<file path="config.mk">
export PLATFORM = ihp-sg13g2
export DESIGN_NAME = product_accumulator
export DESIGN_NICKNAME = d
export VERILOG_FILES = /design/src/rtl/product_accumulator.sv
export SDC_FILE = /design/constraint.sdc
export NUM_CORES = 1
export LEC_CHECK = 0
export BUFFER_PORTS_ARGS = -buffer_cell sg13g2_buf_2
export CAP_MARGIN = 20
export CORE_MARGIN = 22
export CORE_UTILIZATION = 50
export DETAILED_ROUTE_END_ITERATION = 10
export PLACE_DENSITY = 0.77
export SKIP_CTS_REPAIR_TIMING = 1
export SLEW_MARGIN = 10
export SYNTH_ARGS = -nofsm -noshare
export SYNTH_HDL_FRONTEND = slang
export SYNTH_SLANG_ARGS = --single-unit
</file>
<file path="constraint.sdc">
create_clock -name clk -period 1.2 [get_ports clk]
set_clock_uncertainty 0.05 [all_clocks]
set_input_delay 0.18 -clock clk [delete_from_list [all_inputs] [get_ports clk]]
set_output_delay 0.18 -clock clk [all_outputs]
set_load 0.01 [all_outputs]
</file>
<file path="src/rtl/product_accumulator.sv">
// rtl/product_accumulator.sv - sums COUNT products per batch with overflow, drop and clear tracking
module product_accumulator #(
    parameter int N     = 4,
    parameter int COUNT = 4,
    parameter int ACC_W = 2 * N + 2
) (
    input  logic                       clk,
    input  logic                       rst_n,
    input  logic                       in_valid,
    input  logic [2*N-1:0]             in_product,
    input  logic                       clear,
    output logic                       out_valid,
    input  logic                       out_ack,
    output logic [ACC_W-1:0]           sum,
    output logic                       overflow,
    output logic                       dropped,
    output logic [$clog2(COUNT+1)-1:0] count,
    output logic                       busy
);

    localparam int CW = $clog2(COUNT + 1);

    localparam logic [1:0] S_IDLE  = 2'd0;
    localparam logic [1:0] S_ACCUM = 2'd1;
    localparam logic [1:0] S_DONE  = 2'd2;

    localparam logic [CW-1:0] COUNT_MAX = CW'(COUNT);
    localparam logic [CW-1:0] COUNT_ONE = CW'(1);
    // A single-product batch is complete as soon as it starts.
    localparam logic [1:0] S_START = (COUNT == 1) ? S_DONE : S_ACCUM;

    logic [1:0]       state_q, state_d;
    logic [ACC_W-1:0] sum_q, sum_d;
    logic [CW-1:0]    count_q, count_d;
    logic             overflow_q, overflow_d;
    logic             dropped_q, dropped_d;
    logic             out_valid_q, out_valid_d;
    logic             busy_q, busy_d;

    logic [ACC_W-1:0] prod_ext;
    logic [ACC_W:0]   add_full;

    assign prod_ext = ACC_W'(in_product);
    assign add_full = {1'b0, sum_q} + {1'b0, prod_ext};

    always_comb begin
        state_d    = state_q;
        sum_d      = sum_q;
        count_d    = count_q;
        overflow_d = overflow_q;
        dropped_d  = dropped_q;

        case (state_q)
            S_IDLE: begin
                if (in_valid) begin
                    sum_d      = prod_ext;
                    count_d    = COUNT_ONE;
                    overflow_d = 1'b0;
                    state_d    = S_START;
                end
            end
            S_ACCUM: begin
                if (in_valid) begin
                    sum_d      = add_full[ACC_W-1:0];
                    overflow_d = overflow_q | add_full[ACC_W];
                    count_d    = count_q + COUNT_ONE;
                    if (count_d == COUNT_MAX) begin
                        state_d = S_DONE;
                    end
                end
            end
            S_DONE: begin
                if (out_ack) begin
                    overflow_d = 1'b0;
                    if (in_valid) begin
                        // Ack and the next product coincide: roll straight into a new batch.
                        sum_d   = prod_ext;
                        count_d = COUNT_ONE;
                        state_d = S_START;
                    end else begin
                        count_d = '0;
                        state_d = S_IDLE;
                    end
                end else if (in_valid) begin
                    dropped_d = 1'b1;
                end
            end
            default: begin
                state_d = S_IDLE;
            end
        endcase

        if (clear) begin
            state_d    = S_IDLE;
            sum_d      = '0;
            count_d    = '0;
            overflow_d = 1'b0;
            dropped_d  = 1'b0;
        end

        out_valid_d = (state_d == S_DONE);
        busy_d      = (state_d != S_IDLE);
    end

    always_ff @(posedge clk) begin
        if (!rst_n) begin
            state_q     <= S_IDLE;
            sum_q       <= '0;
            count_q     <= '0;
            overflow_q  <= 1'b0;
            dropped_q   <= 1'b0;
            out_valid_q <= 1'b0;
            busy_q      <= 1'b0;
        end else begin
            state_q     <= state_d;
            sum_q       <= sum_d;
            count_q     <= count_d;
            overflow_q  <= overflow_d;
            dropped_q   <= dropped_d;
            out_valid_q <= out_valid_d;
            busy_q      <= busy_d;
        end
    end

    assign out_valid = out_valid_q;
    assign sum       = sum_q;
    assign count     = count_q;
    assign overflow  = overflow_q;
    assign dropped   = dropped_q;
    assign busy      = busy_q;

endmodule

</file>
==> impl_metrics.csv, run 1 <==
group,metric,value,unit
status,status,"complete, but fails checks",
status,violations,"negative setup slack",
route,vias_per_cell,5.420,
synthesis,synth-warning-count,1,
finish,stdcell_area,0.003295,mm^2
global_route,grt_overflow_total,0,
cts,cts.sinks,18,
power_and_ir_drop,seq_power_share,0.618,
critical_path,start_kind,"register",
synthesis,yosysSeqAreaShare,0.3582,
power_and_ir_drop,intPower,1.079,mW
die,num_tap_cells,0,
die,die_h,114.2,um
global_route,grt_use_metal2,0.1742,
route,drtPass1Iterations,4,
route,postRouteAntennaNets,0,
die,start_util,0.5164,
finish,final_core_util,0.6910,
power_and_ir_drop,finalPower,1.360,mW
placed_design,placed_area,0.003184,mm^2
timing,fmax,724.5,MHz
die,dieWidth,114.2,um
global_route,grtUsagemetal3,0.08688,
global_route,grt_pass1_vias,1500,
global_route,grt_max_degree,9,
finish,antenna_cells,0,
cts,htree_levels,2,
synthesis,syn_avg_cell_area,13.31,um^2
timing,fin_crit,1.380,ns
synthesis,post-synth-top-area-fraction,0.3582,
timing,rsz0062_at_grt,"true",
power_and_ir_drop,p_clk_frac,0.227,
route,via_count,1550,
critical_path,critical_path_arrival,1.39,ns
power_and_ir_drop,switching_share,0.2068,
finish,multi_input_area,0.001481,mm^2
route,totalWireLength,5.429,mm
timing,hold_violations,0,
global_route,antenna_found_initial,0,
timing,hold_ws,0.1561,ns
timing,fin_crit_sh,1.150,
timing,drv_fanout,0,
timing,worst_pin_slew,0.2053,ns
cts,clock_tree.buffer_depth,2,
finish,final_nets,299,
finish,layout-drive-gt1-share,0.1713,
global_route,grt_pass1_wl,8.863,mm
critical_path,worstPathMaxFanout,4,
placed_design,globalplace.congestion,0.5021,
synthesis,synth_area_leaders,"dfrbpq_1, o21ai_1, nor2_1",
power_and_ir_drop,combPwrFrac,0.155,
finish,nFillCells,271,
synthesis,synth_cell_types,29,
finish,regArea,885.4,um^2
synthesis,syn-cell-area,0.002462,mm^2
timing,fin_ws,-0.1802,ns
worst_hold_path,hp-class,"in -> reg",
timing,slew_headroom,0.9181,
global_route,grtUsagemetal4,0,
cts,cts-buffers-inserted,5,
timing,setup_viol,8,
critical_path,critPathCaptureType,"register",
synthesis,yosys.area.top_type,"dfrbpq_1",
die,std_cell_rows,18,
route,drtIter0Drc,62,
critical_path,crit_type,"reg -> reg",
job,cap_violations,0,
global_route,track_usage,0.06232,
timing,maxSlewViolCount,0,
die,core,0.004768,mm^2
placed_design,portBuffers,29,
power_and_ir_drop,p_leak,103.5,nW
placed_design,dp_hpwl,4.319,mm
die,ioPinCount,30,
route,wl_per_cell,18.98,um
global_route,top_usage_layer,"Metal2",
die,dieArea,0.01304,mm^2
critical_path,worstPathRequired,1.21,ns
route,drcViolationCount,0,
timing,setup_tns,-1.071,ns
cts,clkTransAtPathRegs,0.05,ns
power_and_ir_drop,power_switching,0.2813,mW
power_and_ir_drop,ir_worst_vdd,3.857,mV
synthesis,netlist_instances,185,
cts,root_buffer,"buf_4",
finish,area_delta_synth_final,33.82,%
power_and_ir_drop,powerDensity,412.8,mW/mm^2
synthesis,ys_ff_latch,18,
cts,insertion_delay,0.20,ns
cts,tritoncts,"done",
routing by layer:
layer,part of all wire,routed length [um]
Metal2,0.56,3052
Metal3,0.41,2214
Metal4,0.030,162
Metal5,0,0
synthesized netlist by cell type (all sizes together):
library cell,number
or2,3
nor4,1
dfrbpq,18
nor2,26
nand2,16
nor3,9
o21ai,25
nand2b,3
nand4,5
mux2,7
inv,12
a22oi,8
a221oi,4
nand3b,1
a21o,5
nor2b,5
and2,2
tiehi,1
or3,2
xnor2,1
xor2,2
buf,4
and4,1
nand3,9
a21oi,15
through the flow:
| stage | instances | setup slack (ns) |
|---|---|---|
| floorplan | 202 | -0.09132 |
| global placement | 277 | -0.1941 |
| detailed placement | 277 | -0.2049 |
| CTS | 284 | -0.1721 |
| global route | 286 | -0.2945 |
| finish | 286 | -0.1802 |
power by group through the flow:
stage / Sequential, mW / Combinational, mW / Clock (mW)
2_1_floorplan: 0.854 / 0.112 / 0
3_3_place_gp: 0.850 / 0.202 / 0
3_5_place_dp: 0.851 / 0.206 / 0
4_1_cts: 0.841 / 0.208 / 0.315
5_1_grt: 0.842 / 0.236 / 0.343
6_report: 0.841 / 0.211 / 0.308
kinds of logic after synthesis:
group / synth area share
flops: 0.3582
other cells: 0.002948
xor+xnor: 0.01769
compound gates: 0.2365
buf+inv: 0.04496
mux: 0.05159
simple gates: 0.2882
layout by cell type, fill, tap and decap left out, types with 2 or more instances in the layout:
| cell | synthesis | layout |
|---|---|---|
| and2_1 | 2 | 2 |
| a21oi_2 | 2 | 4 |
| dfrbpq_1 | 18 | 16 |
| buf_4 | 0 | 5 |
| a22oi_1 | 8 | 8 |
| or2_1 | 3 | 3 |
| mux2_1 | 7 | 7 |
| buf_2 | 0 | 34 |
| inv_1 | 12 | 14 |
| nand2b_1 | 3 | 3 |
| nor3_1 | 9 | 9 |
| dfrbpq_2 | 0 | 2 |
| a21oi_1 | 13 | 11 |
| o21ai_1 | 25 | 25 |
| xor2_1 | 2 | 2 |
| a21o_1 | 5 | 5 |
| nor2b_1 | 4 | 4 |
| tiehi | 1 | 18 |
| nand4_1 | 5 | 5 |
| a221oi_1 | 4 | 4 |
| nand3_1 | 9 | 9 |
| nand2_1 | 16 | 14 |
| nand2_2 | 0 | 2 |
| nor2_1 | 26 | 26 |
| buf_1 | 3 | 47 |
path summary, 6_finish.rpt:
check | startpoint | to | slack (ns) | cells past startpoint
worst min register to register | dropped | dropped | 0.25 | 2
worst max-delay path | sum[1] | overflow | -0.18 | 7
worst max register to register | sum[1] | overflow | -0.18 | 7
worst min-delay path | clear | sum[3] | 0.16 | 3
registers in the layout, summed over array words and instances, names as in the netlist:
name	flops
overflow	1
count	3
dropped	1
busy	1
sum	10
out_valid	1
state_q	1
critical path, cell delays in order, from the launching register on:
cell and delay (ns):
dfrbpq_2 0.19, a22oi_1 0.11, o21ai_1 0.18, a221oi_1 0.16, o21ai_1 0.15, nand3_1 0.18
o21ai_1 0.12, nor2b_1 0.11
area by class of cell:
type                       instances  share of cell area
multi-input combinational        150              0.4493
sequential                        18              0.2687
timing repair buffer              81              0.1971
tie                               18             0.03965
clock buffer                       5             0.02203
inverter                          12             0.01982
clock inverter                     2            0.003304
Note: power is estimated with default switching activity, not from simulation.
==> run 2, diff against run 1 <==
--- a/config.mk
+++ b/config.mk
@@ -11,6 +11,7 @@
 export CORE_UTILIZATION = 50
 export DETAILED_ROUTE_END_ITERATION = 10
 export PLACE_DENSITY = 0.77
+export REMOVE_ABC_BUFFERS = 1
 export SKIP_CTS_REPAIR_TIMING = 1
 export SLEW_MARGIN = 10
 export SYNTH_ARGS = -nofsm -noshare
==> constraint.sdc (replaced) <==
create_clock -name clk -period 1.2 [get_ports clk]
set_clock_uncertainty 0.05 [all_clocks]
set_input_delay 0.12 -clock clk [delete_from_list [all_inputs] [get_ports clk]]
set_output_delay 0.12 -clock clk [all_outputs]
set_load 0.01 [all_outputs]
==> run 2 against run 1 <==
Compared with the run above:
- the run still ends with negative setup slack unresolved
- cell count grew 1.7%
- combinational power is essentially flat
- worst hold slack lost 0.046 ns
- clock-buffer cell count is the same
- setup slack lost 0.045 ns
- non-clock buffer count grew 5
- via count grew 3.2%
- highest routed layer unchanged
==> impl_metrics.csv, run 2 (synthesized netlist as in run 1, its figures left out) <==
group,metric,value,unit
status,status,"complete, but fails checks",
status,violations,"negative setup slack",
die,dieWidth,114.2,um
finish,final_cells,291,
route,postRouteAntennaNets,0,
critical_path,critPathCaptureType,"register",
finish,area_delta_synth_final,35.00,%
global_route,track_usage,0.05986,
finish,antenna_cells,0,
worst_hold_path,hp-class,"in -> reg",
die,start_util,0.5164,
route,detailroute.wirelength.metal3,2.234,mm
timing,drv_fanout,0,
critical_path,ff2ff_path_depth,8,
finish,largest_reg_flops,10,
finish,stdcell_area,0.003324,mm^2
finish,final_cell_mix,"buf_1, buf_2, nor2_1",
critical_path,crit_type,"reg -> reg",
route,via_count,1599,
die,ioPinCount,30,
critical_path,cp_common_cell,"o21ai_1",
finish,nFillCells,269,
cts,tritoncts,"done",
critical_path,slowest_stage,"dfrbpq_2",
timing,hold_violations,0,
die,core,0.004768,mm^2
global_route,antenna_found_initial,0,
critical_path,worstPathMaxFanout,4,
placed_design,portBuffers,29,
finish,layout-drive-gt1-share,0.1581,
cts,htree_levels,2,
power_and_ir_drop,powerDensity,407.4,mW/mm^2
cts,cts.sinks,18,
timing,fin_crit,1.425,ns
die,dieArea,0.01304,mm^2
critical_path,critical_path_arrival,1.43,ns
route,drtIter0Drc,115,
power_and_ir_drop,p_leak,103.0,nW
finish,final_common_cell,"buf_1",
timing,fin_ws,-0.2251,ns
worst_hold_path,whs_path_depth,3,
critical_path,reg2reg_slack,-0.23,ns
placed_design,pre_cts_slack,-0.2080,ns
die,std_cell_rows,18,
timing,worst_pin_slew,0.2057,ns
timing,rsz0062_at_grt,"true",
die,num_tap_cells,0,
critical_path,crit_chain,"a22oi_1 -> o21ai_1 -> buf_1 -> o21ai_1 -> a21oi_1 -> mux2_1 -> o21ai_1 -> a221oi_1",
global_route,grt_overflow_total,0,
timing,setup_tns,-1.289,ns
die,die_h,114.2,um
power_and_ir_drop,finalPower,1.354,mW
placed_design,placed_area,0.003202,mm^2
critical_path,worstPathRequired,1.21,ns
global_route,grt_pass1_wl,8.640,mm
route,drcViolationCount,0,
cts,clock_tree.buffer_depth,2,
worst_hold_path,holdPathEnd,"sum[3]",
placed_design,dp_hpwl,4.351,mm
placed_design,placed_cells,281,
timing,setup_viol,8,
timing,fmax,701.7,MHz
cts,insertion_delay,0.19,ns
critical_path,start_kind,"register",
worst_hold_path,hp-start,"clear",
critical_path,cp.buffers_inverters,1,
placed_design,globalplace.congestion,0.4917,
timing,slew_headroom,0.9180,
finish,final_nets,304,
global_route,grt_pass1_vias,1516,
route,metal4_wirelength,270,um
critical_path,r2r-start,"sum[1]",
cts,clkTransAtPathRegs,0.04,ns
critical_path,reg2reg_to,"sum[4]",
job,cap_violations,0,
power_and_ir_drop,ir_worst_vdd,3.220,mV
critical_path,crit_family,"compound AO/OA/AOI/OAI gates",
route,drt-metal2-wl,2.870,mm
route,totalWireLength,5.374,mm
route,drtPass1Iterations,4,
cts,cts-buffers-inserted,5,
timing,fin_crit_sh,1.188,
global_route,grt_max_degree,9,
critical_path,cpPeakStageDelay,0.20,ns
timing,maxSlewViolCount,0,
route,vias_per_cell,5.495,
route,wl_per_cell,18.47,um
cts,root_buffer,"buf_4",
run 2: cell count changes in the layout (fill, tap and decap cells not counted):
| cell | before | now |
|---|---|---|
| buf_1 | 47 | 52 |
| nand2_1 | 14 | 16 |
| nand2_2 | 2 | 0 |
| a21oi_1 | 11 | 12 |
| a21oi_2 | 4 | 3 |
| dfrbpq_1 | 16 | 17 |
| dfrbpq_2 | 2 | 1 |
| nor3_1 | 9 | 8 |
| nor3_2 | 0 | 1 |
run 2: where the power goes:
part	switching [mW]	internal [mW]	total, mW
sequential	0.00877	0.832	0.841
clock	0.143	0.158	0.301
combinational	0.121	0.0909	0.212
total	0.274	1.08	1.35
run 2: worst max path at each step:
| stage | start | endpoint | slack (ns) | depth (start not counted) |
|---|---|---|---|---|
| 2_1_floorplan | sum[1] | overflow | -0.12 | 7 |
| 3_3_place_gp | sum[1] | overflow | -0.12 | 8 |
| 3_5_place_dp | sum[1] | sum[4] | -0.21 | 8 |
| 4_1_cts | sum[1] | sum[4] | -0.22 | 8 |
| 5_1_grt | sum[1] | sum[6] | -0.33 | 9 |
| 6_report | sum[1] | sum[4] | -0.23 | 8 |
run 2: worst register-to-register path, delay by kind of cell, from the launching register on:
family / cells / stage delay [ns]
AOI/OAI and AO/OA: 6 / 0.75
buffers and inverters: 1 / 0.11
DFF: 1 / 0.20
muxes: 1 / 0.19
run 2: layer usage:
metal | GRT usage | part of all wire | vias up
Metal1 | - | - | 867
Metal2 | 0.1586 | 0.53 | 690
Metal3 | 0.09001 | 0.42 | 42
Metal4 | 0 | 0.050 | 0
Metal5 | 0 | 0 | -
run 2: per-stage QoR:
| stage | hold slack [ns] | util |
|---|---|---|
| floorplan | 0.1793 | - |
| global placement | 0.2251 | 0.6716 |
| detailed placement | 0.2337 | 0.6716 |
| CTS | 0.1040 | 0.6891 |
| global route | 0.1086 | 0.6971 |
| finish | 0.1102 | 0.6971 |
run 2: layout make-up:
cell class | count | area (um^2) | share of cell area
clock buffer | 5 | 72.58 | 0.02183
clock inverter | 2 | 10.89 | 0.003275
inverter | 12 | 65.32 | 0.01965
multi-input combinational | 150 | 1475 | 0.4438
sequential | 18 | 883.6 | 0.2658
tie | 18 | 130.6 | 0.03930
timing repair buffer | 86 | 685.8 | 0.2063
==> run 3, diff against run 2 <==
--- a/config.mk
+++ b/config.mk
@@ -8,9 +8,9 @@
 export BUFFER_PORTS_ARGS = -buffer_cell sg13g2_buf_2
 export CAP_MARGIN = 20
 export CORE_MARGIN = 22
-export CORE_UTILIZATION = 50
+export CORE_UTILIZATION = 60
 export DETAILED_ROUTE_END_ITERATION = 10
-export PLACE_DENSITY = 0.77
+export PLACE_DENSITY = 0.86
 export REMOVE_ABC_BUFFERS = 1
 export SKIP_CTS_REPAIR_TIMING = 1
 export SLEW_MARGIN = 10
==> constraint.sdc (replaced) <==
create_clock -name clk -period 1.75 [get_ports clk]
set_clock_uncertainty 0.05 [all_clocks]
set_input_delay 0.175 -clock clk [delete_from_list [all_inputs] [get_ports clk]]
set_output_delay 0.175 -clock clk [all_outputs]
set_load 0.01 [all_outputs]
==> run 3 against run 2 <==
Compared with the run above:
- power down 36%
- clock power is 45% lower
- routed wire length increased by 5.1%
- the run now ends clean
==> impl_metrics.csv, run 3 (synthesized netlist as in run 1, its figures left out) <==
group,metric,value,unit
cts,cts.sinks,18,
timing,hold_violations,0,
power_and_ir_drop,intPower,0.6731,mW
timing,setup_viol,0,
route,drtIter0Drc,185,
finish,area_delta_synth_final,18.50,%
finish,final_cell_mix,"buf_2, nor2_1, o21ai_1",
global_route,grtUsagemetal3,0.09829,
finish,final_nets,255,
power_and_ir_drop,power_switching,0.1924,mW
critical_path,cp.buffers_inverters,0,
critical_path,worstPathRequired,1.77,ns
die,start_util,0.6377,
route,vias_per_cell,6.360,
die,std_cell_rows,16,
timing,maxSlewViolCount,0,
power_and_ir_drop,ir_worst_vdd,3.242,mV
finish,layout-drive-gt1-share,0.1570,
job,cap_violations,0,
critical_path,slowest_stage,"dfrbpq_1",
route,totalWireLength,5.648,mm
global_route,grt_use_metal2,0.1802,
placed_design,dp_hpwl,4.496,mm
critical_path,start_kind,"register",
timing,fin_crit,1.540,ns
timing,worst_pin_slew,0.3188,ns
timing,setup_tns,0,ns
timing,fmax,649.5,MHz
critical_path,crit_family,"compound AO/OA/AOI/OAI gates",
timing,hold_ws,0.1250,ns
power_and_ir_drop,switching_share,0.2223,
placed_design,placed_area,0.002861,mm^2
cts,htree_levels,2,
timing,drv_fanout,0,
timing,fin_crit_sh,0.8798,
die,dieWidth,108.1,um
timing,slew_headroom,0.8729,
power_and_ir_drop,combPwrFrac,0.144,
critical_path,critPathCaptureType,"register",
finish,final_cells,242,
timing,fin_ws,0.2104,ns
power_and_ir_drop,finalPower,0.8656,mW
critical_path,worstPathMaxFanout,5,
finish,stdcell_area,0.002918,mm^2
power_and_ir_drop,powerDensity,296.7,mW/mm^2
placed_design,placed_cells,235,
placed_design,portBuffers,29,
global_route,top_usage_layer,"Metal2",
critical_path,crit_chain,"a22oi_1 -> o21ai_1 -> a221oi_1 -> o21ai_1 -> nand3_1 -> o21ai_1 -> nor2b_1",
cts,root_buffer,"buf_2",
cts,clkTransAtPathRegs,0.07,ns
power_and_ir_drop,seq_power_share,0.665,
cts,cts-buffers-inserted,5,
critical_path,cpPeakStageDelay,0.24,ns
placed_design,globalplace.congestion,0.5174,
die,core,0.003861,mm^2
global_route,track_usage,0.06819,
placed_design,pre_cts_slack,0.2298,ns
cts,tritoncts,"done",
cts,clock_tree.buffer_depth,2,
global_route,grt_pass1_wl,9.122,mm
global_route,grt_overflow_total,0,
route,postRouteAntennaNets,0,
finish,largest_reg_flops,10,
finish,final_common_cell,"buf_2",
cts,insertion_delay,0.20,ns
timing,rsz0062_at_grt,"false",
global_route,grt_max_degree,9,
route,via_count,1539,
critical_path,cp_common_cell,"o21ai_1",
route,wl_per_cell,23.34,um
finish,final_core_util,0.7556,
worst_hold_path,hp-class,"in -> reg",
status,status,"finished, final reports clean",
critical_path,crit_type,"reg -> reg",
route,drcViolationCount,0,
critical_path,critical_path_arrival,1.56,ns
route,drtPass1Iterations,4,
global_route,antenna_found_initial,0,
die,num_tap_cells,0,
die,ioPinCount,30,
power_and_ir_drop,p_clk_frac,0.191,
finish,antenna_cells,0,
power_and_ir_drop,p_leak,74.09,nW
die,dieArea,0.01168,mm^2
global_route,grtUsagemetal4,0.006061,
global_route,grt_pass1_vias,1453,
die,die_h,108.1,um
## run 3: per-layer routing
layer,vias up,wire length (um)
Metal1,768,-
Metal2,669,2830
Metal3,102,2346
Metal4,0,471
Metal5,-,0
## run 3: final timing paths
path | start | endpoint | slack (ns) | cells after the start
max | sum[1] | overflow | 0.21 | 7
min | clear | count[0] | 0.13 | 3
max reg2reg | sum[1] | overflow | 0.21 | 7
min reg2reg | dropped | dropped | 0.24 | 2
## run 3: power groups by stage
stage                     registers [mW]  logic [mW]  clock network [mW]
final                              0.576       0.125               0.165
after global routing               0.575       0.139               0.185
after CTS                          0.575       0.122               0.168
after detailed placement           0.586       0.122                   0
after global placement             0.585       0.115                   0
after floorplan                    0.586      0.0709                   0
## run 3: worst min-delay path, stage by stage
cell and delay [ns]:
buf_2 0.06, nor2b_2 0.05, and2_1 0.07
## run 3: final cells by class
class	count	area [um^2]
clock buffers	5	45.36
clock inverters	2	10.89
fillers	174	943.5
inverters	12	65.32
multi-input cells	150	1462
flip-flops and latches	18	881.8
tie cells	18	130.6
repair buffers	37	321.1
